Note: the PDK is modified. The flow below ran on IHP SG13G2 with a modified .lib file, in which the cells' delays, pin capacitances and power were randomly rescaled. The results are therefore not those of the original IHP SG13G2. The other PDK files (.lef, .gds, wire RC) are unchanged.

<file path="config.mk">
export PLATFORM = ihp-sg13g2
export DESIGN_NAME = backup_row_packer
export DESIGN_NICKNAME = d
export VERILOG_FILES = /design/src/rtl/backup_row_packer_pkg.sv /design/src/rtl/backup_row_packer_row_pad_splitter.sv /design/src/rtl/backup_row_packer.sv
export SDC_FILE = /design/constraint.sdc
export NUM_CORES = 2
export LEC_CHECK = 0
export ABC_AREA = 1
export BUFFER_PORTS_ARGS = -buffer_cell sg13g2_buf_2
export CAP_MARGIN = 20
export CORE_UTILIZATION = 25
export DETAILED_ROUTE_END_ITERATION = 12
export LIB_FILES = /design/modified/sg13g2_stdcell_typ_1p20V_25C.lib
export PLACE_DENSITY = 0.45
export SLEW_MARGIN = 10
export SYNTH_ARGS = -nofsm -noshare
export SYNTH_HDL_FRONTEND = slang
export SYNTH_SLANG_ARGS = --single-unit
</file>
<file path="constraint.sdc">
create_clock -name clock -period 3.8 [get_ports clock]
set_input_delay 1.14 -clock clock [delete_from_list [all_inputs] [get_ports clock]]
set_output_delay 1.14 -clock clock [all_outputs]
set_load 0.005 [all_outputs]
</file>
<file path="src/rtl/backup_row_packer_pkg.sv">
// Shared types and width constants for the input-backup row packer.
package backup_row_packer_pkg;
  localparam int GROUP   = 16;
  localparam int MEM_W   = 32;
  localparam int MAX_K   = 7;
  localparam int SHIFT   = 16;
  localparam int FW      = 8;
  localparam int MAX_STR = 2;

  localparam int PACK_LANES   = GROUP * MAX_STR;
  localparam int PACK_ROW_W   = $clog2(MAX_K);
  localparam int PACK_WID_W   = $clog2(MEM_W + 1);
  localparam int PACK_PAD_W   = $clog2(GROUP + 1);
  localparam int PACK_STR_W   = $clog2(MAX_STR + 1);
  localparam int PACK_ARITH_W = $clog2(MEM_W + 2 * GROUP + 1);
  localparam int PACK_IDX_W   = $clog2(MEM_W);

  typedef logic signed [FW-1:0] feature_t;
  typedef logic [MEM_W-1:0][FW-1:0] mem_row_t;
  typedef logic [PACK_LANES-1:0][FW-1:0] lanes_t;
  typedef logic [SHIFT-1:0][FW-1:0] backup_row_t;
  typedef logic [MAX_K-1:0][SHIFT-1:0][FW-1:0] backup_bank_t;

  typedef struct packed {
    logic [PACK_ROW_W-1:0] row;
    logic [PACK_WID_W-1:0] width;
    logic [PACK_PAD_W-1:0] lpad;
    logic [PACK_PAD_W-1:0] rpad;
    logic [PACK_STR_W-1:0] stride;
  } backup_cmd_t;

  // Padded-row element at position p: FIFO data inside the window, zero elsewhere.
  function automatic feature_t pick(input mem_row_t row, input logic [PACK_ARITH_W-1:0] p,
                                    input logic [PACK_ARITH_W-1:0] lpad,
                                    input logic [PACK_ARITH_W-1:0] width);
    logic [PACK_ARITH_W-1:0] off;
    off = p - lpad;
    if (p >= lpad && p < lpad + width && off < PACK_ARITH_W'(MEM_W))
      return feature_t'(row[off[PACK_IDX_W-1:0]]);
    return '0;
  endfunction
endpackage

</file>
<file path="src/rtl/backup_row_packer_row_pad_splitter.sv">
// Splits one padded FIFO row into the array lanes and the shift-backup tail.
import backup_row_packer_pkg::*;

module row_pad_splitter (
  input  mem_row_t    row,
  input  backup_cmd_t cmd,
  output lanes_t      lanes,
  output backup_row_t tail,
  output logic        ovf
);
  logic [PACK_ARITH_W-1:0] stride_eff, a_len, t_len, lpad, width;
  logic unused_row;

  assign unused_row = ^cmd.row;
  // Out-of-range strides fall back to 1.
  assign stride_eff = (cmd.stride == '0 || cmd.stride > PACK_STR_W'(MAX_STR))
                      ? PACK_ARITH_W'(1) : PACK_ARITH_W'(cmd.stride);
  assign a_len = PACK_ARITH_W'(GROUP) * stride_eff;
  assign lpad  = PACK_ARITH_W'(cmd.lpad);
  assign width = PACK_ARITH_W'(cmd.width);
  assign t_len = lpad + width + PACK_ARITH_W'(cmd.rpad);
  assign ovf   = t_len > a_len + PACK_ARITH_W'(SHIFT);

  for (genvar p = 0; p < PACK_LANES; p++) begin : g_lane
    assign lanes[p] = (PACK_ARITH_W'(p) < a_len) ? pick(row, PACK_ARITH_W'(p), lpad, width) : '0;
  end

  for (genvar i = 0; i < SHIFT; i++) begin : g_tail
    assign tail[i] = pick(row, a_len + PACK_ARITH_W'(i), lpad, width);
  end
endmodule

</file>
<file path="src/rtl/backup_row_packer.sv">
// Command FSM, output register and per-kernel-row shift backup bank.
import backup_row_packer_pkg::*;

module backup_row_packer (
  input  logic                          clock,
  input  logic                          resetN,
  input  logic                          cmd_valid,
  output logic                          cmd_ready,
  input  logic [PACK_ROW_W-1:0]         cmd_row,
  input  logic [PACK_WID_W-1:0]         cmd_width,
  input  logic [PACK_PAD_W-1:0]         cmd_lpad,
  input  logic [PACK_PAD_W-1:0]         cmd_rpad,
  input  logic [PACK_STR_W-1:0]         cmd_stride,
  input  logic [MEM_W*FW-1:0]           fifo_data,
  input  logic                          fifo_empty,
  output logic                          fifo_rd_en,
  output logic                          out_valid,
  input  logic                          out_ready,
  output logic [PACK_LANES*FW-1:0]      out_bus,
  output logic [PACK_ROW_W-1:0]         out_row,
  output logic [MAX_K*SHIFT*FW-1:0]     shift_backup,
  output logic                          ovf_err
);
  typedef enum logic [1:0] {IDLE, FETCH, OUT} state_t;

  state_t       state, state_nxt;
  backup_cmd_t  cmd_q;
  lanes_t       lanes, bus_q;
  backup_row_t  tail;
  backup_bank_t bank;
  logic         ovf, pop;

  row_pad_splitter u_split (
    .row   (mem_row_t'(fifo_data)),
    .cmd   (cmd_q),
    .lanes (lanes),
    .tail  (tail),
    .ovf   (ovf)
  );

  always_comb begin
    state_nxt = state;
    cmd_ready = 1'b0;
    out_valid = 1'b0;
    pop       = 1'b0;
    unique case (state)
      IDLE: begin
        cmd_ready = 1'b1;
        if (cmd_valid) state_nxt = FETCH;
      end
      FETCH: begin
        pop = ~fifo_empty;
        if (pop) state_nxt = OUT;
      end
      OUT: begin
        out_valid = 1'b1;
        if (out_ready) state_nxt = IDLE;
      end
      default: state_nxt = IDLE;
    endcase
  end

  // Gate with reset so an aborted FETCH cannot pop during the reset cycle.
  assign fifo_rd_en = pop & resetN;

  always_ff @(posedge clock) begin
    if (!resetN) state <= IDLE;
    else         state <= state_nxt;
  end

  always_ff @(posedge clock) begin
    if (!resetN) begin
      cmd_q   <= '0;
      bus_q   <= '0;
      out_row <= '0;
      bank    <= '0;
      ovf_err <= 1'b0;
    end else begin
      if (state == IDLE && cmd_valid)
        cmd_q <= '{row: cmd_row, width: cmd_width, lpad: cmd_lpad,
                   rpad: cmd_rpad, stride: cmd_stride};
      if (pop) begin
        bus_q   <= lanes;
        out_row <= cmd_q.row;
        for (int r = 0; r < MAX_K; r++)
          if (cmd_q.row == PACK_ROW_W'(r)) bank[r] <= tail;
        if (ovf) ovf_err <= 1'b1;
      end
    end
  end

  assign out_bus      = bus_q;
  assign shift_backup = bank;
endmodule
</file>
<file path="ihp-sg13g2_excerpts/config.mk">
# Some lines of ihp-sg13g2/config.mk
# The design's config.mk overrides what is set with ?=.
export DONT_USE_CELLS += \
sg13g2_lgcp_1 \
sg13g2_sighold \
sg13g2_slgcp_1 \
sg13g2_dfrbp_2
export CORE_MARGIN ?= 17.5
export PLACE_DENSITY ?= 0.65
export MIN_ROUTING_LAYER    ?= Metal2
export MAX_ROUTING_LAYER    ?= Metal5
</file>
<file path="ihp-sg13g2_excerpts/tech.lef">
# Some lines of ihp-sg13g2/lef/sg13g2_tech.lef
LAYER Metal2
  TYPE ROUTING ;
  DIRECTION VERTICAL ;
  PITCH 0.48 ;
  WIDTH 0.20 ;
END Metal2
LAYER Metal3
  TYPE ROUTING ;
  DIRECTION HORIZONTAL ;
  PITCH 0.42 ;
  WIDTH 0.20 ;
END Metal3
LAYER Metal4
  TYPE ROUTING ;
  DIRECTION VERTICAL ;
  PITCH 0.48 ;
  WIDTH 0.20 ;
END Metal4
LAYER Metal5
  TYPE ROUTING ;
  DIRECTION HORIZONTAL ;
  PITCH 0.42 ;
  WIDTH 0.20 ;
END Metal5
# Some lines of ihp-sg13g2/lef/sg13g2_stdcell.lef
SITE CoreSite
  CLASS CORE ;
  SIZE 0.48 BY 3.78 ;
END CoreSite
</file>
<file path="ihp-sg13g2_excerpts/setRC.tcl">
# Some lines of ihp-sg13g2/setRC.tcl
# Resistance in kohm and capacitance in pF, per um of wire. Final timing uses extracted values instead.
set_layer_rc -layer Metal2 -resistance 2.53519E-03 -capacitance 1.69121E-04
set_layer_rc -layer Metal3 -resistance 1.54329E-03 -capacitance 1.82832E-04
set_layer_rc -layer Metal4 -resistance 6.31424E-04 -capacitance 1.66454E-04
set_layer_rc -layer Metal5 -resistance 6.84051E-04 -capacitance 8.57431E-05
set_wire_rc -signal -resistance 2.07259E-03 -capacitance 1.73072E-04
set_wire_rc -clock -resistance 2.48603E-03 -capacitance 1.44812E-04
</file>
<file path="ihp-sg13g2_excerpts/modified/cells.lib">
/* modified .lib (not the original values) */
/* Excerpt of the modified library that the flow read. Cells: for some kinds of gate, the type with
   the most instances after synthesis. It also covers part of the worst setup path after synthesis.
   Some of that path's arcs have their delay table, with only the index points near the path's slews
   and loads. Further tables are examples, with their first few index points only. Other cells,
   attributes and tables are omitted. */
/* /design/modified/sg13g2_stdcell_typ_1p20V_25C.lib (modified) */
library (sg13g2_stdcell_typ_1p20V_25C) {
  delay_model : table_lookup;
  capacitive_load_unit (1,pf);
  leakage_power_unit : "1pW";
  time_unit : "1ns";
  voltage_unit : "1V";
  input_threshold_pct_fall : 50;
  input_threshold_pct_rise : 50;
  nom_voltage : 1.2;
  output_threshold_pct_fall : 50;
  output_threshold_pct_rise : 50;
  slew_lower_threshold_pct_fall : 20;
  slew_lower_threshold_pct_rise : 20;
  slew_upper_threshold_pct_fall : 80;
  slew_upper_threshold_pct_rise : 80;
  power_lut_template (POWER_7x7ds1) {
    variable_1 : input_transition_time;
    variable_2 : total_output_net_capacitance;
  }
  lu_table_template (TIMING_DELAY_7x7ds1) {
    variable_1 : input_net_transition;
    variable_2 : total_output_net_capacitance;
  }
  power_lut_template (passive_POWER_7x1ds1) {
    variable_1 : input_transition_time;
  }
  cell (sg13g2_a21oi_1) {
    area : 9.072;
    cell_leakage_power : 84.713;
    pin (Y) {
      direction : "output";
      function : "!((A1*A2)+B1)";
      timing () {
        related_pin : "A1";
        timing_sense : negative_unate;
        timing_type : combinational;
        cell_rise (TIMING_DELAY_7x7ds1) {
          index_1 ("0.0186, 0.0966");
          index_2 ("0.001, 0.0234, 0.039");
          values ( \
            "0.0351826, 0.134027, 0.201552", \
            "0.0544859, 0.158371, 0.226214" \
          );
        }
      }
    }
    pin (A1) {
      direction : "input";
      capacitance : 0.00259197;
    }
    pin (A2) {
      direction : "input";
      capacitance : 0.00262256;
    }
    pin (B1) {
      direction : "input";
      capacitance : 0.00247533;
    }
  }
  cell (sg13g2_and2_1) {
    area : 9.072;
    cell_leakage_power : 93.5748;
    pin (X) {
      direction : "output";
      function : "(A*B)";
      timing () {
        related_pin : "A";
        timing_sense : positive_unate;
        timing_type : combinational;
        cell_rise (TIMING_DELAY_7x7ds1) {
          index_1 ("0.0186, 0.0966, 0.174");
          index_2 ("0.001, 0.0234, 0.039");
          values ( \
            "0.0411044, 0.0837508, 0.110847", \
            "0.0610621, 0.104312, 0.131361", \
            "0.0741588, 0.117921, 0.14511" \
          );
        }
      }
    }
    pin (A) {
      direction : "input";
      capacitance : 0.00213575;
    }
    pin (B) {
      direction : "input";
      capacitance : 0.00213034;
    }
  }
  cell (sg13g2_buf_1) {
    area : 7.2576;
    cell_leakage_power : 70.6029;
    pin (X) {
      direction : "output";
      function : "A";
      timing () {
        related_pin : "A";
        timing_sense : positive_unate;
        timing_type : combinational;
        cell_rise (TIMING_DELAY_7x7ds1) {
          index_1 ("0.0186, 0.0966, 0.174");
          index_2 ("0.0234, 0.039");
          values ( \
            "0.0807205, 0.111224", \
            "0.10446, 0.135012", \
            "0.119545, 0.15004" \
          );
        }
      }
    }
    pin (A) {
      direction : "input";
      capacitance : 0.0026029;
    }
  }
  cell (sg13g2_buf_2) {
    area : 9.072;
    pin (X) {
      direction : "output";
      function : "A";
      timing () {
        related_pin : "A";
        timing_sense : positive_unate;
        timing_type : combinational;
        cell_rise (TIMING_DELAY_7x7ds1) {
          index_1 ("0.0186, 0.0966");
          index_2 ("0.001, 0.0468");
          values ( \
            "0.0392478, 0.0883414", \
            "0.0654559, 0.115306" \
          );
        }
      }
    }
    pin (A) {
      direction : "input";
      capacitance : 0.00301215;
    }
  }
  cell (sg13g2_dfrbpq_1) {
    area : 48.9888;
    cell_leakage_power : 306.31;
    pin (Q) {
      direction : "output";
      function : "IQ";
      timing () {
        related_pin : "CLK";
        timing_sense : non_unate;
        timing_type : rising_edge;
        cell_rise (TIMING_DELAY_7x7ds1) {
          index_1 ("0.0186, 0.0966");
          index_2 ("0.001, 0.0234");
          values ( \
            "0.10004, 0.141796", \
            "0.124085, 0.166209" \
          );
        }
      }
    }
    pin (CLK) {
      direction : "input";
      capacitance : 0.0025758;
      internal_power () {
        rise_power (passive_POWER_7x1ds1) {
          index_1 ("0.0186, 0.0966");
          values ( \
            "0.0111573, 0.0107671" \
          );
        }
      }
    }
    pin (D) {
      direction : "input";
      capacitance : 0.00132025;
    }
    pin (RESET_B) {
      direction : "input";
      capacitance : 0.00473059;
    }
    ff (IQ,IQN) {
      clear : "RESET_B'";
      clocked_on : "CLK";
      next_state : "D";
    }
  }
  cell (sg13g2_inv_1) {
    area : 5.4432;
    cell_leakage_power : 51.0326;
    pin (Y) {
      direction : "output";
      function : "!(A)";
      timing () {
        related_pin : "A";
        timing_sense : negative_unate;
        timing_type : combinational;
        cell_rise (TIMING_DELAY_7x7ds1) {
          index_1 ("0.0186, 0.0966");
          index_2 ("0.001, 0.0234");
          values ( \
            "0.0133671, 0.055183", \
            "0.0258917, 0.0827964" \
          );
        }
      }
    }
    pin (A) {
      direction : "input";
      capacitance : 0.00278143;
    }
  }
  cell (sg13g2_mux2_1) {
    area : 18.144;
    cell_leakage_power : 182.291;
    pin (X) {
      direction : "output";
      function : "(!S*A0)+(S*A1)";
      timing () {
        related_pin : "A0";
        timing_sense : positive_unate;
        timing_type : combinational;
        cell_rise (TIMING_DELAY_7x7ds1) {
          index_1 ("0.0186, 0.0966");
          index_2 ("0.001, 0.0234");
          values ( \
            "0.0575442, 0.108982", \
            "0.0834113, 0.135091" \
          );
        }
      }
    }
    pin (A0) {
      direction : "input";
      capacitance : 0.00261372;
    }
    pin (A1) {
      direction : "input";
      capacitance : 0.00271153;
    }
    pin (S) {
      direction : "input";
      capacitance : 0.00474729;
    }
  }
  cell (sg13g2_nand2_1) {
    area : 7.2576;
    cell_leakage_power : 68.2463;
    pin (Y) {
      direction : "output";
      function : "!(A*B)";
      timing () {
        related_pin : "A";
        timing_sense : negative_unate;
        timing_type : combinational;
        cell_fall (TIMING_DELAY_7x7ds1) {
          index_1 ("0.0186, 0.0966, 0.174");
          index_2 ("0.001, 0.0234");
          values ( \
            "0.022009, 0.0906237", \
            "0.0386398, 0.120887", \
            "0.0480141, 0.146875" \
          );
        }
      }
      internal_power () {
        related_pin : "B";
        rise_power (POWER_7x7ds1) {
          index_1 ("0.0186, 0.0966, 0.174");
          index_2 ("0.001, 0.0234");
          values ( \
            "0.00172634, 0.00185691", \
            "0.00159133, 0.00173643", \
            "0.00169429, 0.00168186" \
          );
        }
      }
    }
    pin (A) {
      direction : "input";
      capacitance : 0.00239532;
    }
    pin (B) {
      direction : "input";
      capacitance : 0.00247184;
    }
  }
  cell (sg13g2_nor2_1) {
    area : 7.2576;
    cell_leakage_power : 68.8265;
    pin (Y) {
      direction : "output";
      function : "!(A+B)";
      timing () {
        related_pin : "A";
        timing_sense : negative_unate;
        timing_type : combinational;
        cell_rise (TIMING_DELAY_7x7ds1) {
          index_1 ("0.0186, 0.0966");
          index_2 ("0.001, 0.0234");
          values ( \
            "0.0427869, 0.176375", \
            "0.0669228, 0.208121" \
          );
        }
      }
    }
    pin (A) {
      direction : "input";
      capacitance : 0.00255417;
    }
    pin (B) {
      direction : "input";
      capacitance : 0.00245201;
    }
  }
  cell (sg13g2_o21ai_1) {
    area : 9.072;
    cell_leakage_power : 158.3;
    pin (Y) {
      direction : "output";
      function : "!((A1+A2)*B1)";
      timing () {
        related_pin : "A1";
        timing_sense : negative_unate;
        timing_type : combinational;
        cell_rise (TIMING_DELAY_7x7ds1) {
          index_1 ("0.0186, 0.0966");
          index_2 ("0.001, 0.0234, 0.039");
          values ( \
            "0.0374312, 0.125231, 0.185351", \
            "0.053395, 0.143378, 0.203656" \
          );
        }
      }
      internal_power () {
        related_pin : "B1";
        rise_power (POWER_7x7ds1) {
          index_1 ("0.0186, 0.0966");
          index_2 ("0.001, 0.0234, 0.039");
          values ( \
            "0.00162257, 0.00211461, 0.00210731", \
            "0.00147563, 0.00188848, 0.00192582" \
          );
        }
      }
    }
    pin (A1) {
      direction : "input";
      capacitance : 0.00289953;
    }
    pin (A2) {
      direction : "input";
      capacitance : 0.00287292;
    }
    pin (B1) {
      direction : "input";
      capacitance : 0.00276028;
    }
  }
  cell (sg13g2_or2_1) {
    area : 9.072;
    cell_leakage_power : 79.2775;
    pin (X) {
      direction : "output";
      function : "(A+B)";
      timing () {
        related_pin : "A";
        timing_sense : positive_unate;
        timing_type : combinational;
        cell_rise (TIMING_DELAY_7x7ds1) {
          index_1 ("0.0186, 0.0966, 0.174");
          index_2 ("0.001, 0.0234, 0.039");
          values ( \
            "0.0383294, 0.0831919, 0.112726", \
            "0.0636007, 0.108819, 0.13839", \
            "0.079898, 0.125708, 0.15525" \
          );
        }
      }
    }
    pin (A) {
      direction : "input";
      capacitance : 0.00283906;
    }
    pin (B) {
      direction : "input";
      capacitance : 0.00264169;
    }
  }
  cell (sg13g2_tiehi) {
    area : 7.2576;
    cell_leakage_power : 74.9053;
    pin (L_HI) {
      direction : "output";
      function : "1";
    }
  }
  cell (sg13g2_xnor2_1) {
    area : 14.5152;
    cell_leakage_power : 122.703;
    pin (Y) {
      direction : "output";
      function : "!(A^B)";
      timing () {
        related_pin : "A";
        timing_sense : non_unate;
        timing_type : combinational;
        cell_rise (TIMING_DELAY_7x7ds1) {
          index_1 ("0.0186, 0.0966");
          index_2 ("0.001, 0.0234");
          values ( \
            "0.0299179, 0.102528", \
            "0.0450658, 0.120221" \
          );
        }
      }
    }
    pin (A) {
      direction : "input";
      capacitance : 0.00477852;
    }
    pin (B) {
      direction : "input";
      capacitance : 0.00432506;
    }
  }
}
</file>
The following results are with the modified .lib, not the original.
**Yosys cells after proc, flatten, opt, wreduce, memory -nomap -nowiden**

Index checks and enable logic that the tools add are counted.

- Register bits after elaboration: 1,179
- Memory bits (read-only): 0
- Logic and storage cells: 847
- RAM bits: 0
- Latch bits: 0
- Memories: 0
- Output and inout bits: 1,159
- Bits of input ports: 282

- Muxes and demuxes: 280
- Multiply operators: 0
- Magnitude comparators: 226
- Shift-type cells: 0
- Reduce and logical (&&, ||, !) cells: 110
- Add/sub/neg operators: 66
- Equal/unequal tests: 11
- Divide/modulo/power cells: 0
- Bitwise gates (word level): 2

Operators with widths:

| kind | count |
|---|---|
| $bmux 8 s5 | 48 |
| $mux 8 | 176 |
| $lt 7x6->1 const B | 48 |
| $lt 5x6->1 const B | 48 |
| $lt 5x7->1 const A | 32 |
| $ge 7x5->1 | 16 |
| $lt 4x7->1 const A | 16 |
| $lt 7x7->1 | 16 |
| $sub 7x5->7 | 16 |
| $logic_and 1x1->1 | 97 |
| $sub 5x5->6 const A | 16 |
| $ge 5x5->1 const A | 16 |
| $add 7x4->7 const B | 8 |
| $lt 3x7->1 const A | 8 |
| $mux 1 | 51 |
| $sub 4x5->6 const A | 8 |
| $ge 4x5->1 const A | 8 |
| $add 7x3->7 const B | 4 |
| $lt 1x7->1 const A | 4 |
| $lt 2x7->1 const A | 4 |
| $sub 3x5->6 const A | 4 |
| $ge 3x5->1 const A | 4 |
| $reduce_and 2->1 | 8 |
| $add 7x2->7 const B | 2 |
| other kinds (24) | 37 |

**Longest topological paths before layout**

- Depth in word-level cells: 9
- Depth in mapped cells: 22
- Mapped depth without buffers: 18

**By module**

A second synthesis with hierarchy kept.

- Cells, all modules: 10,064
- Area total of the unflattened synthesis: 142,201.4 µm²

By module, submodules not included:

| module | cells an instance | area each (µm²) | times used | seq. area each (µm²) |
|---|---|---|---|---|
| backup_row_packer | 5,560 | 104,010.5 | 1 | 57,757.8 |
| row_pad_splitter | 4,504 | 38,190.9 | 1 | 0.0 |

**Worst setup path before layout**

OpenSTA, ideal clock, no wires.

- Path kind: input to output
- From: input fifo_empty
- To: output fifo_rd_en
- Required time: 2,660 ps
- Path buffers: 5
- Slack: 1,010 ps
- Cell stages on the path: 10
- Arrival time: 1,650 ps
- Path through: inv_1 nand3_1 buf_2 inv_1 buf_2 nand2_1 buf_1 inv_1 buf_2 buf_1

- Cells in the longest elaborated chain, start to end: 3

RTL lines:

| item | line | RTL |
|---|---|---|
| start: declaration | backup_row_packer.sv:15 | `input logic fifo_empty,` |
| $not 1->1 | backup_row_packer.sv:52 | `pop = ~fifo_empty;` |
| $mux 1 | backup_row_packer.sv:46 | `unique case (state)` |
| $and 1x1->1 | backup_row_packer.sv:64 | `assign fifo_rd_en = pop & resetN;` |
| end: declaration | backup_row_packer.sv:16 | `output logic fifo_rd_en,` |

No other way between the ends.

**Final worst setup path**

Ends and elaborated chain as after synthesis.

**Use of the excerpt's cells after synthesis**

Cells by type:

| cell type | count | total area (µm²) |
|---|---|---|
| o21ai_1 | 2,345 | 21,273.8 |
| nand2_1 | 1,297 | 9,413.1 |
| dfrbpq_1 | 1,179 | 57,757.8 |
| a21oi_1 | 856 | 7,765.6 |
| inv_1 | 491 | 2,672.6 |
| buf_1 | 466 | 3,382.0 |
| buf_2 | 199 | 1,805.3 |
| mux2_1 | 99 | 1,796.3 |
| nor2_1 | 69 | 500.8 |
| xnor2_1 | 29 | 420.9 |
| or2_1 | 5 | 45.4 |
| and2_1 | 1 | 9.1 |
| tiehi | 1 | 7.3 |
| types not in the excerpt (17) | 1,331 | 14,010.8 |
| all cells | 8,368 | 120,860.8 |

**Worst setup path after synthesis, arc by arc**

OpenSTA, ideal clock, no wires.

- Path kind: input to output
- Input arrival: 1.1400 ns

Arc by arc:

| cell type | arc | edges | input slew (ns) | output load (pF) | arc delay (ns) |
|---|---|---|---|---|---|
| inv_1 | A -> Y | fall -> rise | 0.0000 | 0.0026 | 0.0131 |
| nand3_1 | B -> Y | rise -> fall | 0.0098 | 0.0030 | 0.0454 |
| buf_2 | A -> X | fall -> fall | 0.0366 | 0.0146 | 0.0614 |
| inv_1 | A -> Y | fall -> rise | 0.0251 | 0.0055 | 0.0231 |
| buf_2 | A -> X | rise -> rise | 0.0205 | 0.0268 | 0.0675 |
| nand2_1 | A -> Y | rise -> fall | 0.0456 | 0.0026 | 0.0329 |
| buf_1 | A -> X | fall -> fall | 0.0238 | 0.0135 | 0.0600 |
| inv_1 | A -> Y | fall -> rise | 0.0357 | 0.0109 | 0.0361 |
| buf_2 | A -> X | rise -> rise | 0.0356 | 0.0262 | 0.0720 |
| buf_1 | A -> X | rise -> rise | 0.0450 | 0.0283 | 0.0983 |

- Arrival time: 1.6498 ns
- Required time: 2.6600 ns
- Slack: 1.0102 ns

The following results are with the modified .lib, not the original.
==> qor.txt <==
Sequential share of power = 45.2%
Die Ht = 730 um
Vias/cell = 6.25
Sw Share = 27.4%
Share of layout cells above drive strength 1 = 16.7%
Initial core utilization = 25.1%
CP endpoint kind = output port
PwrDens = 256 nW/um2
Slew Viols, Final = 0
Final Power = 38.7 mW
Clock power share = 34.3%
Gr ovfl total = 0
Clock Skews = 0.0111 ns
CTS resizes = 0
Outcome = finished with violations
Most frequent cells in the layout = 2345 x o21ai_1, 1466 x buf_2, 1297 x nand2_1
Initial DRT Pass Iterations = 7
Register area share after synthesis = 47.8%
Mapped Area = 121000 um2
VDD IR-drop max = 10.4 mV
Routed WL per cell = 48.8 um
Setup CP Type = in2out
Largest net degree at the start of global routing = 17
Vias in the first global route = 67300
FILL cells = 32500
Full die area = 533000 um2
Failing checks = fanout limit
Post-CTS Hold Fix Bufs = 0
Core Area = 481000 um2
Synthesis Warnings = 1
Commonest non-fill, non-tap cell in the layout = o21ai_1
WP data required = 2.66 ns
Fin crit period = 3.00 ns
Critical Path Fanout Max = 7
Clock latency on the worst-skew pair = 0.32 ns
Final worst-path cycle share = 78.8%
# clock sinks = 1179
Relative slew slack = 69.3%
Number of max-fanout violations in the final report = 2
Clk slew on worst S/H paths = 0.02 ns
Maximum clock insertion buffer count = 4
# DRC = 0
Hold/Removal Path Class = reg2reg
Mapped Avg Cell Area = 14.4 um2
Area share of the largest cell type after synthesis = 47.8%
Row Count = 183
Vias = 71000
Setup TNS = 0 ns
IO buf count = 1440
Largest cells by area after synthesis = dfrbpq_1 48%, o21ai_1 18%, nand2_1 7.8%
CTS H-Tree Depth = 5
Unrepaired setup endpoints after global routing = no
Worst hold slack = 0.173 ns
Post-DP HPWL = 478000 um
Initial antenna violation count = 23
GRT Overall Usage = 12.8%
CTS tree = done
FF+latch count, synth = 1179
Nets = 11600
F_max = 0.334 GHz
# Taps = 0
MaxCap Viol Count = 0
Placed Area = 142000 um2
Die X-Extent = 730 um
FF/Latch Area = 57800 um2
Iteration-0 DRC Markers = 6354
Data arrival, critical path = 1.86 ns
Post-Syn Instances = 8368
Combinational share of power = 20.5%
Final wirelength = 554000 um
GP Congestion = 0.620
Library cells used by synthesis = 30
Internal power = 28.0 mW
Hold Fails Final Rpt = 0
Cell taking the most area after synthesis = dfrbpq_1
First-pass GRT wire length = 712000 um
Area growth from synthesis to layout = 25.1%
Pleak = 26400 nW
Multi-input logic area = 51400 um2
Least-Margin Pin Slew = 0.771 ns
Startpoint Class = input pin
Post-route cell area = 151000 um2
Setup Viol. Count Final = 0
NetSw = 10.6 mW
I/O Pins = 1441
Remaining antenna violation count = 0
Num CTS Buffers = 197
Post-CTS setup buffer count = 0
Clock root cell = buf_16
==> stage by stage <==
stage	std cells	util, %	setup WS [ns]
2_1_floorplan	9546	-	1.01
5_1_grt	11400	31.4	0.763
4_1_cts	11400	31.4	0.814
3_5_place_dp	11100	29.5	0.823
3_3_place_gp	11100	29.5	0.865
6_report	11400	31.4	0.805
==> flip-flops by register name, indices dropped and copies added, names as in the netlist <==
name / count
cmd_q: 21
out_bus: 256
out_row: 3
ovf_err: 1
shift_backup: 896
state: 2
==> path summary, 6_finish.rpt <==
| path | cells after the start | startpoint | slack (ns) | endpoint |
|---|---|---|---|---|
| worst min-delay path | 2 | out_bus[214]$_SDFFE_PN0P_ | 0.17 | out_bus[214]$_SDFFE_PN0P_ |
| worst min register to register | 2 | out_bus[214]$_SDFFE_PN0P_ | 0.17 | out_bus[214]$_SDFFE_PN0P_ |
| worst max-delay path | 7 | fifo_empty | 0.80 | fifo_rd_en |
| worst max register to register | 20 | cmd_q[7]$_SDFFE_PN0P_ | 1.13 | shift_backup[41]$_SDFFE_PN0P_ |
==> critical path, stage by stage <==
cell and delay (ns):
buf_2 0.05, inv_1 0.02, nand3_1 0.21, inv_1 0.12, nand2_1 0.16, inv_1 0.07
buf_2 0.09
==> cell usage after synthesis (all sizes together) <==
cell       n
nand4     23
nor4       1
a21oi    928
mux2      99
xnor2     29
o21ai   2345
dfrbpq  1179
nand2   1347
tiehi      1
a21o      15
nand3b     4
nand2b   526
xor2       6
nor3       2
nor2b      2
or2        5
nand3    341
inv      573
buf      861
nor2      80
and2       1
==> metal layers <==
layer   global-route usage [%]  part of all wire [%]  up-vias  wire length [um]
Metal1                       -                     -    33700                 -
Metal2                    27.0                    44    34200            242000
Metal3                    23.5                    50     2999            279000
Metal4                   0.539                   5.1      147             28200
Metal5                   0.308                  0.85        -              4730
==> cells by family after synthesis <==
| kind of cell | after synthesis | share of synthesized area (%) |
|---|---|---|
| AO/OA/AOI/OAI | 3288 | 25.0 |
| XOR/XNOR | 35 | 0.420 |
| buffers and inverters | 1434 | 9.66 |
| flip-flops | 1179 | 47.8 |
| multiplexers | 99 | 1.49 |
| other | 1 | 0.00600 |
| AND/OR/NAND/NOR | 2332 | 15.6 |
==> power groups by stage <==
| stage | clock [mW] | sequential (mW) | combinational [mW] |
|---|---|---|---|
| 6_report | 13.3 | 17.5 | 7.93 |
| 3_3_place_gp | 0 | 17.6 | 7.78 |
| 2_1_floorplan | 0 | 17.5 | 4.32 |
| 4_1_cts | 13.3 | 17.5 | 7.85 |
| 3_5_place_dp | 0 | 17.6 | 7.83 |
| 5_1_grt | 13.8 | 17.5 | 8.62 |
==> final cells by class <==
| class | count | share of cell area, % |
|---|---|---|
| flip-flops and latches | 1179 | 38.2 |
| multi-input cells | 5754 | 34.0 |
| repair buffers | 2455 | 13.6 |
| clock buffers | 209 | 6.27 |
| tie cells | 1179 | 5.66 |
| inverters | 573 | 2.18 |
| diodes | 8 | 0.0288 |
| clock inverters | 2 | 0.0108 |
(Power assumes the default switching activity.)
